Note: the PDK is modified. The flow below ran on IHP SG13G2 with a modified .lib file, in which the cells' delays, pin capacitances and power were randomly rescaled. The results are therefore not those of the original IHP SG13G2. The other PDK files (.lef, .gds, wire RC) are unchanged.

$ cat config.mk
export PLATFORM = ihp-sg13g2
export DESIGN_NAME = coverfloat_bitpattern_scanner_flat
export DESIGN_NICKNAME = d
export VERILOG_FILES = /design/src/rtl/coverfloat_bitpattern_scanner_if.sv /design/src/rtl/coverfloat_bitpattern_scanner.sv /design/src/flat_wrapper.sv
export SDC_FILE = /design/constraint.sdc
export NUM_CORES = 2
export LEC_CHECK = 0
export ABC_CLOCK_PERIOD_IN_PS = 13200
export BUFFER_PORTS_ARGS = -buffer_cell sg13g2_buf_1
export CAP_MARGIN = 25
export CORE_MARGIN = 25
export CORE_UTILIZATION = 40
export CTS_CLUSTER_SIZE = 6
export DETAILED_ROUTE_END_ITERATION = 8
export LIB_FILES = /design/modified/sg13g2_stdcell_typ_1p20V_25C.lib
export SYNTH_ARGS = -nofsm -noshare
export SYNTH_HDL_FRONTEND = slang
export SYNTH_SLANG_ARGS = --single-unit
$ cat constraint.sdc
create_clock -name clk -period 13.2 [get_ports clk]
set_input_delay 0 -clock clk [delete_from_list [all_inputs] [get_ports clk]]
set_output_delay 0 -clock clk [all_outputs]
set_load 0.1 [all_outputs]
$ cat src/rtl/coverfloat_bitpattern_scanner_if.sv
// Operand/result handshake bundle between the coverage collector and the scanner.
interface coverfloat_bitpattern_scanner_if #(
  parameter int MAX_W = 256,
  parameter int CW    = $clog2(MAX_W + 1)
) ();
  logic             in_valid;
  logic             in_ready;
  logic [MAX_W-1:0] in_val;
  logic [CW-1:0]    in_width;
  logic             out_valid;
  logic             out_ready;
  logic [CW-1:0]    out_lz;
  logic [CW-1:0]    out_lo;
  logic [CW-1:0]    out_tz;
  logic [CW-1:0]    out_to;
  logic [CW-1:0]    out_longest1;
  logic [CW:0]      out_checker;
  logic             out_err;

  modport master (
    output in_valid, in_val, in_width, out_ready,
    input  in_ready, out_valid, out_lz, out_lo, out_tz, out_to,
           out_longest1, out_checker, out_err
  );

  modport slave (
    input  in_valid, in_val, in_width, out_ready,
    output in_ready, out_valid, out_lz, out_lo, out_tz, out_to,
           out_longest1, out_checker, out_err
  );
endinterface

$ cat src/rtl/coverfloat_bitpattern_scanner.sv
// Multi-cycle MSB-first run analyser: leading/trailing counts, longest ones run
// and signed checker run length, CHUNK bits per cycle.
module coverfloat_bitpattern_scanner #(
  parameter int MAX_W = 256,
  parameter int CHUNK = 16,
  parameter int CW    = $clog2(MAX_W + 1)
) (
  input logic clk,
  input logic rst_n,
  coverfloat_bitpattern_scanner_if.slave bus
);
  typedef enum logic [1:0] {IDLE, SCAN, DONE} state_t;

  localparam logic [CW-1:0] MAX_W_CW = CW'(MAX_W);
  localparam logic [CW-1:0] CHUNK_CW = CW'(CHUNK);
  localparam logic [CW-1:0] ONE_CW   = CW'(1);
  localparam logic [CW-1:0] TWO_CW   = CW'(2);

  state_t           state_q;
  logic             in_ready_q, out_valid_q, err_q;
  logic [MAX_W-1:0] sr_q;
  logic [CW-1:0]    rem_q, width_q;
  logic             first_bit_q, pol_q, first_done_q, bad_q;
  logic [CW-1:0]    run_q, first_q, long_q;
  logic [CW-1:0]    lz_q, lo_q, tz_q, to_q, longest1_q;
  logic [CW:0]      checker_q;

  logic             pol_d, first_done_d, bad_d, bit_v, chk_ok;
  logic [CW-1:0]    run_d, first_d, long_d, rem_d, consumed;
  logic [CW-1:0]    lead_fin, long_fin;
  logic [CW:0]      checker_fin;
  logic [CW-1:0]    shift_amt;
  logic [MAX_W-1:0] aligned;

  assign shift_amt = MAX_W_CW - bus.in_width;
  assign aligned   = bus.in_val << shift_amt;

  // Bit-serial run tracking across the active bits of the current chunk.
  always_comb begin
    pol_d        = pol_q;
    run_d        = run_q;
    first_d      = first_q;
    first_done_d = first_done_q;
    long_d       = long_q;
    bad_d        = bad_q;
    bit_v        = 1'b0;
    for (int i = 0; i < CHUNK; i++) begin
      if (CW'(i) < rem_q) begin
        bit_v = sr_q[MAX_W-1-i];
        if (bit_v == pol_d) begin
          run_d = run_d + ONE_CW;
        end else begin
          if (pol_d && (run_d > long_d)) long_d = run_d;
          if (first_done_d) begin
            if (run_d != first_d) bad_d = 1'b1;
          end else begin
            first_d      = run_d;
            first_done_d = 1'b1;
          end
          pol_d = bit_v;
          run_d = ONE_CW;
        end
      end
    end
    consumed = (rem_q < CHUNK_CW) ? rem_q : CHUNK_CW;
    rem_d    = rem_q - consumed;
    // A single-run operand never closed its first run inside the loop.
    lead_fin = first_done_d ? first_d : run_d;
    long_fin = (pol_d && (run_d > long_d)) ? run_d : long_d;
    chk_ok   = !bad_d && (run_d <= lead_fin) && (lead_fin <= (width_q >> 1))
               && (width_q >= TWO_CW);
    if (!chk_ok)          checker_fin = '0;
    else if (first_bit_q) checker_fin = -{1'b0, lead_fin};
    else                  checker_fin = {1'b0, lead_fin};
  end

  always_ff @(posedge clk) begin
    if (!rst_n) begin
      state_q      <= IDLE;
      in_ready_q   <= 1'b1;
      out_valid_q  <= 1'b0;
      err_q        <= 1'b0;
      sr_q         <= '0;
      rem_q        <= '0;
      width_q      <= '0;
      first_bit_q  <= 1'b0;
      pol_q        <= 1'b0;
      first_done_q <= 1'b0;
      bad_q        <= 1'b0;
      run_q        <= '0;
      first_q      <= '0;
      long_q       <= '0;
      lz_q         <= '0;
      lo_q         <= '0;
      tz_q         <= '0;
      to_q         <= '0;
      longest1_q   <= '0;
      checker_q    <= '0;
    end else begin
      case (state_q)
        IDLE: begin
          if (bus.in_valid) begin
            in_ready_q <= 1'b0;
            if ((bus.in_width == '0) || (bus.in_width > MAX_W_CW)) begin
              err_q       <= 1'b1;
              lz_q        <= '0;
              lo_q        <= '0;
              tz_q        <= '0;
              to_q        <= '0;
              longest1_q  <= '0;
              checker_q   <= '0;
              out_valid_q <= 1'b1;
              state_q     <= DONE;
            end else begin
              sr_q         <= aligned;
              rem_q        <= bus.in_width;
              width_q      <= bus.in_width;
              first_bit_q  <= aligned[MAX_W-1];
              pol_q        <= aligned[MAX_W-1];
              first_done_q <= 1'b0;
              bad_q        <= 1'b0;
              run_q        <= '0;
              first_q      <= '0;
              long_q       <= '0;
              state_q      <= SCAN;
            end
          end
        end
        SCAN: begin
          sr_q         <= sr_q << CHUNK;
          rem_q        <= rem_d;
          pol_q        <= pol_d;
          run_q        <= run_d;
          first_q      <= first_d;
          first_done_q <= first_done_d;
          long_q       <= long_d;
          bad_q        <= bad_d;
          if (rem_d == '0) begin
            err_q       <= 1'b0;
            lz_q        <= first_bit_q ? '0 : lead_fin;
            lo_q        <= first_bit_q ? lead_fin : '0;
            tz_q        <= pol_d ? '0 : run_d;
            to_q        <= pol_d ? run_d : '0;
            longest1_q  <= long_fin;
            checker_q   <= checker_fin;
            out_valid_q <= 1'b1;
            state_q     <= DONE;
          end
        end
        DONE: begin
          if (bus.out_ready) begin
            out_valid_q <= 1'b0;
            in_ready_q  <= 1'b1;
            state_q     <= IDLE;
          end
        end
        default: begin
          state_q     <= IDLE;
          in_ready_q  <= 1'b1;
          out_valid_q <= 1'b0;
        end
      endcase
    end
  end

  assign bus.in_ready     = in_ready_q;
  assign bus.out_valid    = out_valid_q;
  assign bus.out_lz       = lz_q;
  assign bus.out_lo       = lo_q;
  assign bus.out_tz       = tz_q;
  assign bus.out_to       = to_q;
  assign bus.out_longest1 = longest1_q;
  assign bus.out_checker  = checker_q;
  assign bus.out_err      = err_q;
endmodule

$ cat src/flat_wrapper.sv
// flat-port wrapper written by rule: the top's interface ports become plain ports
module coverfloat_bitpattern_scanner_flat 
#(
  parameter int MAX_W = 256,
  parameter int CHUNK = 16,
  parameter int CW    = $clog2(MAX_W + 1)
)
  (clk, rst_n, bus_in_valid, bus_in_val, bus_in_width, bus_out_ready, bus_in_ready, bus_out_valid, bus_out_lz, bus_out_lo, bus_out_tz, bus_out_to, bus_out_longest1, bus_out_checker, bus_out_err);
  coverfloat_bitpattern_scanner_if #(.MAX_W(MAX_W), .CW(CW)) bus_i ();
  input logic clk;
  input logic rst_n;
  input wire logic [$bits(bus_i.in_valid)-1:0] bus_in_valid;
  input wire logic [$bits(bus_i.in_val)-1:0] bus_in_val;
  input wire logic [$bits(bus_i.in_width)-1:0] bus_in_width;
  input wire logic [$bits(bus_i.out_ready)-1:0] bus_out_ready;
  output wire logic [$bits(bus_i.in_ready)-1:0] bus_in_ready;
  output wire logic [$bits(bus_i.out_valid)-1:0] bus_out_valid;
  output wire logic [$bits(bus_i.out_lz)-1:0] bus_out_lz;
  output wire logic [$bits(bus_i.out_lo)-1:0] bus_out_lo;
  output wire logic [$bits(bus_i.out_tz)-1:0] bus_out_tz;
  output wire logic [$bits(bus_i.out_to)-1:0] bus_out_to;
  output wire logic [$bits(bus_i.out_longest1)-1:0] bus_out_longest1;
  output wire logic [$bits(bus_i.out_checker)-1:0] bus_out_checker;
  output wire logic [$bits(bus_i.out_err)-1:0] bus_out_err;
  assign bus_i.in_valid = bus_in_valid;
  assign bus_i.in_val = bus_in_val;
  assign bus_i.in_width = bus_in_width;
  assign bus_i.out_ready = bus_out_ready;
  assign bus_in_ready = bus_i.in_ready;
  assign bus_out_valid = bus_i.out_valid;
  assign bus_out_lz = bus_i.out_lz;
  assign bus_out_lo = bus_i.out_lo;
  assign bus_out_tz = bus_i.out_tz;
  assign bus_out_to = bus_i.out_to;
  assign bus_out_longest1 = bus_i.out_longest1;
  assign bus_out_checker = bus_i.out_checker;
  assign bus_out_err = bus_i.out_err;
  coverfloat_bitpattern_scanner #(.MAX_W(MAX_W), .CHUNK(CHUNK), .CW(CW)) u_core (.clk(clk), .rst_n(rst_n), .bus(bus_i));
endmodule
$ cat ihp-sg13g2_excerpts/config.mk
# From ihp-sg13g2/config.mk (excerpt)
# The design's config.mk overrides what is set with ?=.
export DONT_USE_CELLS += \
sg13g2_lgcp_1 \
sg13g2_sighold \
sg13g2_slgcp_1 \
sg13g2_dfrbp_2
export IO_PLACER_V ?= Metal2
export IO_PLACER_H ?= Metal3
export CORE_MARGIN ?= 17.5
export PLACE_DENSITY ?= 0.65
export MIN_ROUTING_LAYER    ?= Metal2
export MAX_ROUTING_LAYER    ?= Metal5
$ cat ihp-sg13g2_excerpts/tech.lef
# From ihp-sg13g2/lef/sg13g2_tech.lef (excerpt)
LAYER Metal1
  TYPE ROUTING ;
  DIRECTION HORIZONTAL ;
  PITCH 0.42 ;
  WIDTH 0.16 ;
END Metal1
LAYER Metal2
  TYPE ROUTING ;
  DIRECTION VERTICAL ;
  PITCH 0.48 ;
  WIDTH 0.20 ;
END Metal2
LAYER Metal3
  TYPE ROUTING ;
  DIRECTION HORIZONTAL ;
  PITCH 0.42 ;
  WIDTH 0.20 ;
END Metal3
LAYER Metal4
  TYPE ROUTING ;
  DIRECTION VERTICAL ;
  PITCH 0.48 ;
  WIDTH 0.20 ;
END Metal4
LAYER Metal5
  TYPE ROUTING ;
  DIRECTION HORIZONTAL ;
  PITCH 0.42 ;
  WIDTH 0.20 ;
END Metal5
# From ihp-sg13g2/lef/sg13g2_stdcell.lef (excerpt)
SITE CoreSite
  CLASS CORE ;
  SIZE 0.48 BY 3.78 ;
END CoreSite
$ cat ihp-sg13g2_excerpts/setRC.tcl
# From ihp-sg13g2/setRC.tcl (excerpt)
# kohm/um and pF/um, for estimates until the routed wires are extracted.
set_layer_rc -layer Metal2 -resistance 2.53519E-03 -capacitance 1.69121E-04
set_layer_rc -layer Metal3 -resistance 1.54329E-03 -capacitance 1.82832E-04
set_layer_rc -layer Metal4 -resistance 6.31424E-04 -capacitance 1.66454E-04
set_layer_rc -layer Metal5 -resistance 6.84051E-04 -capacitance 8.57431E-05
set_wire_rc -signal -resistance 2.07259E-03 -capacitance 1.73072E-04
set_wire_rc -clock -resistance 2.48603E-03 -capacitance 1.44812E-04
$ cat ihp-sg13g2_excerpts/modified/cells.lib
/* modified .lib (not the original values) */
/* An excerpt, not the whole library; the values are the modified ones that the flow read. It holds,
   for a selection of cell families, the type with the most total area after synthesis. It also
   covers part of the worst setup path after synthesis. Some of that path's arcs have their delay
   table, with only the index points near the path's slews and loads. Of an arc's conditions, only
   those that set its delay on the path are kept. Further tables are examples, with their first few
   index points only. Other cells, attributes and tables are omitted. */
/* /design/modified/sg13g2_stdcell_typ_1p20V_25C.lib (modified) */
library (sg13g2_stdcell_typ_1p20V_25C) {
  delay_model : table_lookup;
  capacitive_load_unit (1,pf);
  leakage_power_unit : "1pW";
  time_unit : "1ns";
  voltage_unit : "1V";
  nom_voltage : 1.2;
  power_lut_template (POWER_7x7ds1) {
    variable_1 : input_transition_time;
    variable_2 : total_output_net_capacitance;
  }
  lu_table_template (TIMING_DELAY_7x7ds1) {
    variable_1 : input_net_transition;
    variable_2 : total_output_net_capacitance;
  }
  power_lut_template (passive_POWER_7x1ds1) {
    variable_1 : input_transition_time;
  }
  cell (sg13g2_a21oi_1) {
    area : 9.072;
    cell_leakage_power : 146.531;
    pin (Y) {
      direction : "output";
      function : "!((A1*A2)+B1)";
    }
    pin (A1) {
      direction : "input";
      capacitance : 0.00427977;
    }
    pin (A2) {
      direction : "input";
      capacitance : 0.00433028;
    }
    pin (B1) {
      direction : "input";
      capacitance : 0.00408717;
    }
  }
  cell (sg13g2_a21oi_2) {
    area : 14.5152;
    pin (Y) {
      direction : "output";
      function : "!((A1*A2)+B1)";
      timing () {
        related_pin : "A1";
        timing_sense : negative_unate;
        timing_type : combinational;
        cell_rise (TIMING_DELAY_7x7ds1) {
          index_1 ("0.0186, 0.0966");
          index_2 ("0.001, 0.0468");
          values ( \
            "0.0392741, 0.164238", \
            "0.0619141, 0.194022" \
          );
        }
      }
    }
    pin (A1) {
      direction : "input";
      capacitance : 0.00825452;
    }
    pin (A2) {
      direction : "input";
      capacitance : 0.008634;
    }
    pin (B1) {
      direction : "input";
      capacitance : 0.00800896;
    }
  }
  cell (sg13g2_and2_1) {
    area : 9.072;
    cell_leakage_power : 134.858;
    pin (X) {
      direction : "output";
      function : "(A*B)";
    }
    pin (A) {
      direction : "input";
      capacitance : 0.00348331;
    }
    pin (B) {
      direction : "input";
      capacitance : 0.00347448;
    }
  }
  cell (sg13g2_and2_2) {
    area : 10.8864;
    pin (X) {
      direction : "output";
      function : "(A*B)";
      timing () {
        related_pin : "B";
        timing_sense : positive_unate;
        timing_type : combinational;
        cell_rise (TIMING_DELAY_7x7ds1) {
          index_1 ("0.0186, 0.0966");
          index_2 ("0.001, 0.0468");
          values ( \
            "0.0777435, 0.147796", \
            "0.107987, 0.178675" \
          );
        }
      }
    }
    pin (A) {
      direction : "input";
      capacitance : 0.00347794;
    }
    pin (B) {
      direction : "input";
      capacitance : 0.00349791;
    }
  }
  cell (sg13g2_buf_1) {
    area : 7.2576;
    cell_leakage_power : 88.2536;
    pin (X) {
      direction : "output";
      function : "A";
    }
    pin (A) {
      direction : "input";
      capacitance : 0.0028066;
    }
  }
  cell (sg13g2_buf_8) {
    area : 23.5872;
    pin (X) {
      direction : "output";
      function : "A";
      timing () {
        related_pin : "A";
        timing_sense : positive_unate;
        timing_type : combinational;
        cell_rise (TIMING_DELAY_7x7ds1) {
          index_1 ("0.0186, 0.0966");
          index_2 ("0.001, 0.1872");
          values ( \
            "0.0419028, 0.0965332", \
            "0.0702589, 0.125771" \
          );
        }
      }
    }
    pin (A) {
      direction : "input";
      capacitance : 0.0106216;
    }
  }
  cell (sg13g2_dfrbpq_1) {
    area : 48.9888;
    cell_leakage_power : 352.256;
    pin (Q) {
      direction : "output";
      function : "IQ";
      timing () {
        related_pin : "CLK";
        timing_sense : non_unate;
        timing_type : rising_edge;
        cell_fall (TIMING_DELAY_7x7ds1) {
          index_1 ("0.0186, 0.0966, 0.174");
          index_2 ("0.001, 0.0234");
          values ( \
            "0.0910282, 0.12338", \
            "0.113217, 0.145643", \
            "0.128134, 0.160543" \
          );
        }
      }
    }
    pin (CLK) {
      direction : "input";
      capacitance : 0.00318513;
      internal_power () {
        rise_power (passive_POWER_7x1ds1) {
          index_1 ("0.0186, 0.0966, 0.174");
          values ( \
            "0.0112677, 0.0108737, 0.0109006" \
          );
        }
      }
    }
    pin (D) {
      direction : "input";
      capacitance : 0.00163256;
    }
    pin (RESET_B) {
      direction : "input";
      capacitance : 0.00584966;
    }
    ff (IQ,IQN) {
      clear : "RESET_B'";
      clocked_on : "CLK";
      next_state : "D";
    }
  }
  cell (sg13g2_inv_1) {
    area : 5.4432;
    cell_leakage_power : 68.0435;
    pin (Y) {
      direction : "output";
      function : "!(A)";
      timing () {
        related_pin : "A";
        timing_sense : negative_unate;
        timing_type : combinational;
        cell_rise (TIMING_DELAY_7x7ds1) {
          index_1 ("0.0186, 0.0966");
          index_2 ("0.001, 0.0234, 0.039");
          values ( \
            "0.0195365, 0.0806521, 0.12173", \
            "0.0378417, 0.12101, 0.163725" \
          );
        }
      }
    }
    pin (A) {
      direction : "input";
      capacitance : 0.00432985;
    }
  }
  cell (sg13g2_mux2_1) {
    area : 18.144;
    cell_leakage_power : 280.826;
    pin (X) {
      direction : "output";
      function : "(!S*A0)+(S*A1)";
      internal_power () {
        related_pin : "S";
        rise_power (POWER_7x7ds1) {
          index_1 ("0.0186, 0.0966");
          index_2 ("0.001, 0.0234");
          values ( \
            "0.00580913, 0.00605272", \
            "0.00575068, 0.00598191" \
          );
        }
      }
    }
    pin (A0) {
      direction : "input";
      capacitance : 0.00372594;
    }
    pin (A1) {
      direction : "input";
      capacitance : 0.00386538;
    }
    pin (S) {
      direction : "input";
      capacitance : 0.00676742;
    }
  }
  cell (sg13g2_mux2_2) {
    area : 19.9584;
    pin (X) {
      direction : "output";
      function : "(!S*A0)+(S*A1)";
      timing () {
        related_pin : "S";
        timing_sense : negative_unate;
        timing_type : combinational;
        when : "(A0 * !A1)";
        cell_fall (TIMING_DELAY_7x7ds1) {
          index_1 ("0.0186, 0.0966, 0.174");
          index_2 ("0.001, 0.0468, 0.078");
          values ( \
            "0.126368, 0.188458, 0.218506", \
            "0.15272, 0.215009, 0.244902", \
            "0.169553, 0.231688, 0.261714" \
          );
        }
      }
    }
    pin (A0) {
      direction : "input";
      capacitance : 0.00371459;
    }
    pin (A1) {
      direction : "input";
      capacitance : 0.00385286;
    }
    pin (S) {
      direction : "input";
      capacitance : 0.00675652;
    }
  }
  cell (sg13g2_nand2_1) {
    area : 7.2576;
    cell_leakage_power : 55.247;
    pin (Y) {
      direction : "output";
      function : "!(A*B)";
    }
    pin (A) {
      direction : "input";
      capacitance : 0.00297251;
    }
    pin (B) {
      direction : "input";
      capacitance : 0.00306746;
    }
  }
  cell (sg13g2_nand4_1) {
    area : 10.8864;
    pin (Y) {
      direction : "output";
      function : "!(A*B*C*D)";
      timing () {
        related_pin : "B";
        timing_sense : negative_unate;
        timing_type : combinational;
        cell_fall (TIMING_DELAY_7x7ds1) {
          index_1 ("0.0186, 0.0966");
          index_2 ("0.001, 0.0234");
          values ( \
            "0.0413095, 0.144535", \
            "0.0563206, 0.16311" \
          );
        }
      }
    }
    pin (A) {
      direction : "input";
      capacitance : 0.00295716;
    }
    pin (B) {
      direction : "input";
      capacitance : 0.00310065;
    }
    pin (C) {
      direction : "input";
      capacitance : 0.00311994;
    }
    pin (D) {
      direction : "input";
      capacitance : 0.00308932;
    }
  }
  cell (sg13g2_nor2_1) {
    area : 7.2576;
    cell_leakage_power : 72.1434;
    pin (Y) {
      direction : "output";
      function : "!(A+B)";
    }
    pin (A) {
      direction : "input";
      capacitance : 0.00325353;
    }
    pin (B) {
      direction : "input";
      capacitance : 0.00312339;
    }
  }
  cell (sg13g2_nor2_2) {
    area : 10.8864;
    pin (Y) {
      direction : "output";
      function : "!(A+B)";
      timing () {
        related_pin : "A";
        timing_sense : negative_unate;
        timing_type : combinational;
        cell_rise (TIMING_DELAY_7x7ds1) {
          index_1 ("0.0186, 0.0966");
          index_2 ("0.001, 0.0234");
          values ( \
            "0.0256065, 0.069032", \
            "0.0407733, 0.0889837" \
          );
        }
      }
    }
    pin (A) {
      direction : "input";
      capacitance : 0.00620955;
    }
    pin (B) {
      direction : "input";
      capacitance : 0.00599662;
    }
  }
  cell (sg13g2_o21ai_1) {
    area : 9.072;
    cell_leakage_power : 160.833;
    pin (Y) {
      direction : "output";
      function : "!((A1+A2)*B1)";
      timing () {
        related_pin : "A2";
        timing_sense : negative_unate;
        timing_type : combinational;
        cell_rise (TIMING_DELAY_7x7ds1) {
          index_1 ("0.0186, 0.0966, 0.174");
          index_2 ("0.001, 0.0234");
          values ( \
            "0.0543899, 0.201219", \
            "0.0817446, 0.234353", \
            "0.100944, 0.266719" \
          );
        }
      }
      internal_power () {
        related_pin : "B1";
        rise_power (POWER_7x7ds1) {
          index_1 ("0.0186, 0.0966, 0.174");
          index_2 ("0.001, 0.0234");
          values ( \
            "0.00153626, 0.00200214", \
            "0.00139714, 0.00178803", \
            "0.00153165, 0.00165681" \
          );
        }
      }
    }
    pin (A1) {
      direction : "input";
      capacitance : 0.00377614;
    }
    pin (A2) {
      direction : "input";
      capacitance : 0.00374147;
    }
    pin (B1) {
      direction : "input";
      capacitance : 0.00359479;
    }
  }
  cell (sg13g2_or2_1) {
    area : 9.072;
    cell_leakage_power : 117.193;
    pin (X) {
      direction : "output";
      function : "(A+B)";
      timing () {
        related_pin : "B";
        timing_sense : positive_unate;
        timing_type : combinational;
        cell_rise (TIMING_DELAY_7x7ds1) {
          index_1 ("0.0186, 0.0966, 0.174, 0.3294");
          index_2 ("0.001, 0.0234");
          values ( \
            "0.0443621, 0.100144", \
            "0.0734099, 0.129784", \
            "0.091624, 0.148714", \
            "0.116809, 0.176848" \
          );
        }
      }
    }
    pin (A) {
      direction : "input";
      capacitance : 0.00343156;
    }
    pin (B) {
      direction : "input";
      capacitance : 0.003193;
    }
  }
  cell (sg13g2_tiehi) {
    area : 7.2576;
    cell_leakage_power : 77.2279;
    pin (L_HI) {
      direction : "output";
      function : "1";
    }
  }
  cell (sg13g2_xnor2_1) {
    area : 14.5152;
    cell_leakage_power : 214.244;
    pin (Y) {
      direction : "output";
      function : "!(A^B)";
      timing () {
        related_pin : "A";
        timing_sense : non_unate;
        timing_type : combinational;
        cell_rise (TIMING_DELAY_7x7ds1) {
          index_1 ("0.0186, 0.0966");
          index_2 ("0.001, 0.0234, 0.039");
          values ( \
            "0.0516763, 0.177094, 0.26253", \
            "0.0778409, 0.207654, 0.293435" \
          );
        }
      }
    }
    pin (A) {
      direction : "input";
      capacitance : 0.00607153;
    }
    pin (B) {
      direction : "input";
      capacitance : 0.00549537;
    }
  }
}
# results with the modified .lib
The excerpt's cells in the synthesized netlist:

Instances and area
* mux2_1: number 1040, area 18869.8 um^2
* dfrbpq_1: number 363, area 17782.9 um^2
* o21ai_1: number 578, area 5243.6 um^2
* a21oi_1: number 567, area 5143.8 um^2
* buf_1: number 682, area 4949.7 um^2
* nand2_1: number 618, area 4485.2 um^2
* nor2_1: number 584, area 4238.4 um^2
* xnor2_1: number 202, area 2932.1 um^2
* and2_1: number 206, area 1868.8 um^2
* buf_8: number 51, area 1202.9 um^2
* inv_1: number 135, area 734.8 um^2
* nand4_1: number 67, area 729.4 um^2
* or2_1: number 77, area 698.5 um^2
* a21oi_2: number 18, area 261.3 um^2
* mux2_2: number 8, area 159.7 um^2
* nor2_2: number 6, area 65.3 um^2
* and2_2: number 1, area 10.9 um^2
* tiehi: number 1, area 7.3 um^2
* other types (30): number 1731, area 26715.9 um^2
* total: number 6935, area 96100.4 um^2

Worst setup path after synthesis, arc by arc:

No wires, ideal clock.

* kind: flip-flop to flip-flop
* clock arrival at the launching flip-flop: 0.0000 ns

Arcs
* dfrbpq_1: timing arc CLK -> Q, edge in and out rise -> fall, slew at the input 0.0000 ns, load capacitance 0.0044 pF, arc delay 0.0906 ns, output arrival 0.0906 ns
* buf_4: timing arc A -> X, edge in and out fall -> fall, slew at the input 0.0143 ns, load capacitance 0.0170 pF, arc delay 0.0536 ns, output arrival 0.1442 ns
* or4_1: timing arc B -> X, edge in and out fall -> fall, slew at the input 0.0209 ns, load capacitance 0.0044 pF, arc delay 0.1660 ns, output arrival 0.3102 ns
* buf_4: timing arc A -> X, edge in and out fall -> fall, slew at the input 0.0396 ns, load capacitance 0.0262 pF, arc delay 0.0675 ns, output arrival 0.3778 ns
* nor2_2: timing arc A -> Y, edge in and out fall -> rise, slew at the input 0.0265 ns, load capacitance 0.0090 pF, arc delay 0.0428 ns, output arrival 0.4205 ns
* buf_4: timing arc A -> X, edge in and out rise -> rise, slew at the input 0.0358 ns, load capacitance 0.0402 pF, arc delay 0.0841 ns, output arrival 0.5046 ns
* a221oi_1: timing arc A1 -> Y, edge in and out rise -> fall, slew at the input 0.0426 ns, load capacitance 0.0044 pF, arc delay 0.0717 ns, output arrival 0.5763 ns
* buf_4: timing arc A -> X, edge in and out fall -> fall, slew at the input 0.0699 ns, load capacitance 0.0166 pF, arc delay 0.0735 ns, output arrival 0.6498 ns
* or2_1: timing arc B -> X, edge in and out fall -> fall, slew at the input 0.0221 ns, load capacitance 0.0028 pF, arc delay 0.0787 ns, output arrival 0.7285 ns
* buf_1: timing arc A -> X, edge in and out fall -> fall, slew at the input 0.0232 ns, load capacitance 0.0119 pF, arc delay 0.0612 ns, output arrival 0.7897 ns
* a21oi_1: timing arc A1 -> Y, edge in and out fall -> rise, slew at the input 0.0348 ns, load capacitance 0.0032 pF, arc delay 0.0602 ns, output arrival 0.8499 ns
* nor3_1: timing arc B -> Y, edge in and out rise -> fall, slew at the input 0.0543 ns, load capacitance 0.0040 pF, arc delay 0.0311 ns, output arrival 0.8810 ns
* [... 73 more ...]
* or2_1: timing arc B -> X, edge in and out rise -> rise, slew at the input 0.1029 ns, load capacitance 0.0032 pF, arc delay 0.0804 ns, output arrival 8.4227 ns
* nand4_1: timing arc B -> Y, edge in and out rise -> fall, slew at the input 0.0240 ns, load capacitance 0.0044 pF, arc delay 0.0580 ns, output arrival 8.4808 ns
* buf_4: timing arc A -> X, edge in and out fall -> fall, slew at the input 0.0532 ns, load capacitance 0.0275 pF, arc delay 0.0732 ns, output arrival 8.5539 ns
* buf_16: timing arc A -> X, edge in and out fall -> fall, slew at the input 0.0275 ns, load capacitance 0.0602 pF, arc delay 0.0584 ns, output arrival 8.6124 ns
* mux2_1: timing arc S -> X, edge in and out fall -> fall, slew at the input 0.0206 ns, load capacitance 0.0066 pF, arc delay 0.0990 ns, output arrival 8.7114 ns
* o21ai_1: timing arc A2 -> Y, edge in and out fall -> rise, slew at the input 0.0358 ns, load capacitance 0.0087 pF, arc delay 0.1111 ns, output arrival 8.8224 ns
* a221oi_1: timing arc A2 -> Y, edge in and out rise -> fall, slew at the input 0.1139 ns, load capacitance 0.0065 pF, arc delay 0.1101 ns, output arrival 8.9326 ns
* o21ai_1: timing arc A2 -> Y, edge in and out fall -> rise, slew at the input 0.0854 ns, load capacitance 0.0036 pF, arc delay 0.0953 ns, output arrival 9.0278 ns
* and2_2: timing arc B -> X, edge in and out rise -> rise, slew at the input 0.0754 ns, load capacitance 0.0108 pF, arc delay 0.1149 ns, output arrival 9.1427 ns
* buf_8: timing arc A -> X, edge in and out rise -> rise, slew at the input 0.0374 ns, load capacitance 0.0341 pF, arc delay 0.0585 ns, output arrival 9.2012 ns
* mux2_2: timing arc S -> X, edge in and out rise -> fall, slew at the input 0.0234 ns, load capacitance 0.0083 pF, arc delay 0.1379 ns, output arrival 9.3391 ns
* a21oi_2: timing arc A1 -> Y, edge in and out fall -> rise, slew at the input 0.0353 ns, load capacitance 0.0016 pF, arc delay 0.0458 ns, output arrival 9.3850 ns

* arrival time: 9.3850 ns
* required time: 13.1261 ns
* slack: 3.7411 ns

# results with the modified .lib
==> impl_results.md <==
- First-pass GRT wire length: 409000 um
- Drt pass-1 iters: 5
- Xor/xnor share of the synthesized area: 4.44%
- Synth warn: 1
- Via count: 57200
- Max cap viols: 0
- Tapcells: 0
- Clock power frac: 10.9%
- Failing checks: fanout limit
- Synth cell types: 48
- Measured slew at the worst slew-check pin: 800 ps
- Switching fraction of total power: 54.9%
- Crit path required time: 13380 ps
- Max FO, Critical Path: 8
- Cts repair resizes: 0
- Clk_skew: 21.9 ps
- Compound-gate portion of the synthesized area: 18.3%
- Crit-path max cell delay: 330 ps
- Initial Util: 40.3%
- Worst Setup Path Type: flop to flop
- Largest net degree at the start of global routing: 17
- Cell count after synthesis: 6935
- # DRC: 0
- Syn Area/Cell: 13.9 um2
- CTS Buffer Depth: 3
- WHS: 76.1 ps
- Die X: 540 um
- Status: finished, violations left
- Crit end category: flop
- Starting DRT DRC Count: 5896
- Multiplexer share of the synthesized area: 29.8%
- Register area share after synthesis: 18.5%
- Num rows: 129
- Buf/Inv on CP: 12
- GRT Residual Overflow: 0
- Final-layout fill cell count: 14900
- Final setup viols: 0
- Multi-input logic area: 68700 um2
- Area Overhead vs Synth: 5.30%
- Clock insertion delay at the later pin of the skew report: 260 ps
- Die H: 540 um
- Worst reg2reg path depth: 77
- Main combinational cell family by area after synthesis: multiplexers
- Power density cells: 91.5 nW/um2
- Sequential cell area: 17800 um2
- Mapped cell area: 96100 um2
- NetSw: 5.08 mW
- Placer Congestion: 0.627
- R2r startpoint: u_core.rem_q[0]
- H-tree depth: 4
- VDD IR max: 7000 uV
- Via/cell ratio: 7.64
- Hold Path Stages: 3
- Final wirelength: 281000 um
- Reg-to-reg endpoint: u_core.bus.out_longest1[4]
- Flops & latches, synth: 363
- CTS Sinks: 363
- Simple-Gate Fraction of Synth Area: 19.0%
- Num CTS Buffers: 78
- Slowest cell on the critical path: o21ai_1
- Logic pwr share: 70.5%
- I/O pin count: 327
- Relative slew slack: 68.1%
- Hold EP: u_core.width_q[3]
- Initial antenna violation count: 0
- Final #Nets: 7747
- CTS tree: done
- Pins over their fanout limit: 1
- Clock Pin Slew Worst Setup and Hold Paths: 20 ps
- PortBufs: 326
- Final critical-path required period: 12440 ps
- DPL Wire Length: 239000 um
- Vias in the first global route: 53600
- Die area: 292000 um2
- Primary FF master, synth: dfrbpq_1
- Internal power: 4.17 mW
- Lkg Pwr: 11600 nW
- CP Launch Type: flop
- Root Buffer: buf_16
- Post-DR wirelength/cell: 37.6 um
- Gr usage total: 11.8%
- Worst min path class: input pin to flop
- Area of the core: 239000 um2
- Flop2flop setup slack: 760 ps
- Final period util: 94.3%
- Tot Pwr: 9.26 mW
- Achievable Freq: 80.4 MHz
- Fraction of layout cells with a size suffix above 1: 1.93%
- Hold Crit Start: bus_in_width[3]
- Final Max Tran Viols: 0
- CP arrival: 12630 ps
- # diodes: 0
- Flop pwr share: 18.6%
- Final hold vios: 0
- Delay-heaviest family, CP: compound AO/OA/AOI/OAI gates
- ANT nets after route: 0
logic make-up (layout without fill, tap and decap cells):
logic type,Yosys count,count (layout)
AOI/OAI and AO/OA,1742,1742
xor gates and xnor gates,294,294
buffers and inverters,1070,1253
DFF,363,363
muxes,1300,1300
other,1,363
and+or+nand+nor,2165,2165
power groups by stage:
stage	logic, mW	clock network (mW)	registers [mW]
detailed placement	6.30	0	1.73
finish	6.53	1.01	1.72
CTS	6.34	1.00	1.72
global placement	6.22	0	1.73
floorplan	5.17	0	1.74
global route	7.03	1.05	1.73
metrics by stage:
stage          std cells  instance area [um2]  setup WS (ps)  setup TNS [ps]  util, %
6_report            7480               101000            757               0     42.4
5_1_grt             7480               101000          -11.4           -15.7     42.4
4_1_cts             7460               101000            400               0     42.3
3_5_place_dp        7369                97200            379               0     40.7
3_3_place_gp        7369                97200            795               0     40.7
2_1_floorplan       7297                98700           3740               0        -
what timing repair did:
item	4_1_cts	5_1_grt
endpoints found under the hold margin	12	0
hold buffers	9	0
endpoints found under the setup margin	0	16
setup buffers	0	20
flip-flops by register name (all words and copies together), names as in the netlist, 9 cells and up:
register                 flops
u_core.long_q                9
u_core.bus.out_to            9
u_core.bus.out_tz            9
u_core.bus.out_lz            9
u_core.first_q               9
u_core.run_q                 9
u_core.sr_q                256
u_core.rem_q                 9
u_core.bus.out_lo            9
u_core.bus.out_checker       9
u_core.bus.out_longest1      9
how the worst max path moves through the flow:
stage	to	startpoint	slack [ps]	cells after the start
final	u_core.bus.out_longest1[4]	u_core.rem_q[0]	760	77
after floorplan	u_core.bus.out_longest1[2]	u_core.rem_q[5]	3740	96
after global placement	u_core.bus.out_longest1[4]	u_core.rem_q[0]	790	74
after global routing	u_core.bus.out_longest1[4]	u_core.rem_q[2]	-10	76
after detailed placement	u_core.bus.out_longest1[4]	u_core.rem_q[0]	380	72
after CTS	u_core.bus.out_longest1[4]	u_core.rem_q[1]	400	73
worst reg2reg max path, delay by kind of cell, from the launching register on:
kind / cells / stage delay (ps)
buffers and inverters: 12 / 1620
flip-flops: 1 / 120
multiplexers: 9 / 1480
AO/OA/AOI/OAI: 39 / 6290
AND/OR/NAND/NOR: 17 / 2910
metal layers:
metal	up-vias	global-route usage (%)	wire length, um
Metal5	-	0.0997	1550
Metal4	130	1.33	28500
Metal3	3488	17.4	116000
Metal2	27400	29.8	136000
Metal1	26100	-	-
area by class of cell:
type	count	area share [%]
inverters	141	0.783
tie cells	363	2.60
flip-flops and latches	363	17.6
repair buffers	1030	7.48
clock buffers	82	3.65
multi-input cells	5501	67.9
synth_stat cells (2+ instances only):
| cell | count | area share (%) |
|---|---|---|
| a21o_1 | 71 | 0.94 |
| a21o_2 | 5 | 0.076 |
| a21oi_1 | 567 | 5.4 |
| a21oi_2 | 18 | 0.27 |
| a221oi_1 | 138 | 2.1 |
| a22oi_1 | 365 | 4.1 |
| and2_1 | 206 | 1.9 |
| and3_1 | 26 | 0.34 |
| and4_1 | 19 | 0.29 |
| buf_1 | 682 | 5.2 |
| buf_16 | 2 | 0.094 |
| buf_2 | 49 | 0.46 |
| buf_4 | 143 | 2.2 |
| buf_8 | 51 | 1.3 |
| dfrbpq_1 | 363 | 19 |
| dlygate4sd2_1 | 2 | 0.030 |
| inv_1 | 135 | 0.76 |
| inv_2 | 4 | 0.030 |
| mux2_1 | 1040 | 20 |
| mux2_2 | 8 | 0.17 |
| mux4_1 | 252 | 10 |
| nand2_1 | 618 | 4.7 |
| nand2_2 | 2 | 0.023 |
| nand2b_1 | 80 | 0.76 |
| nand3_1 | 144 | 1.4 |
| nand3b_1 | 29 | 0.38 |
| nand4_1 | 67 | 0.76 |
| nor2_1 | 584 | 4.4 |
| nor2_2 | 6 | 0.068 |
| nor2b_1 | 61 | 0.58 |
| nor2b_2 | 2 | 0.026 |
| nor3_1 | 149 | 1.4 |
| nor3_2 | 2 | 0.034 |
| nor4_1 | 46 | 0.52 |
| nor4_2 | 4 | 0.091 |
| o21ai_1 | 578 | 5.5 |
| or2_1 | 77 | 0.73 |
| or3_1 | 26 | 0.34 |
| or4_1 | 13 | 0.20 |
| xnor2_1 | 202 | 3.1 |
| xor2_1 | 92 | 1.4 |
cells in the final DEF, fill, tap and decap left out, drive strengths merged:
cell type / instances
buf: 1103
mux2: 1048
nand2: 620
nor2: 590
a21oi: 585
o21ai: 578
a22oi: 365
dfrbpq: 363
tiehi: 363
mux4: 252
and2: 207
xnor2: 202
nor3: 151
nand3: 144
inv: 141
a221oi: 138
xor2: 92
nand2b: 81
or2: 77
a21o: 76
nand4: 67
nor2b: 63
nor4: 50
nand3b: 29
or3: 27
and3: 26
and4: 20
or4: 13
dlygate4sd3: 9
Note: power is estimated with default switching activity, not from simulation.
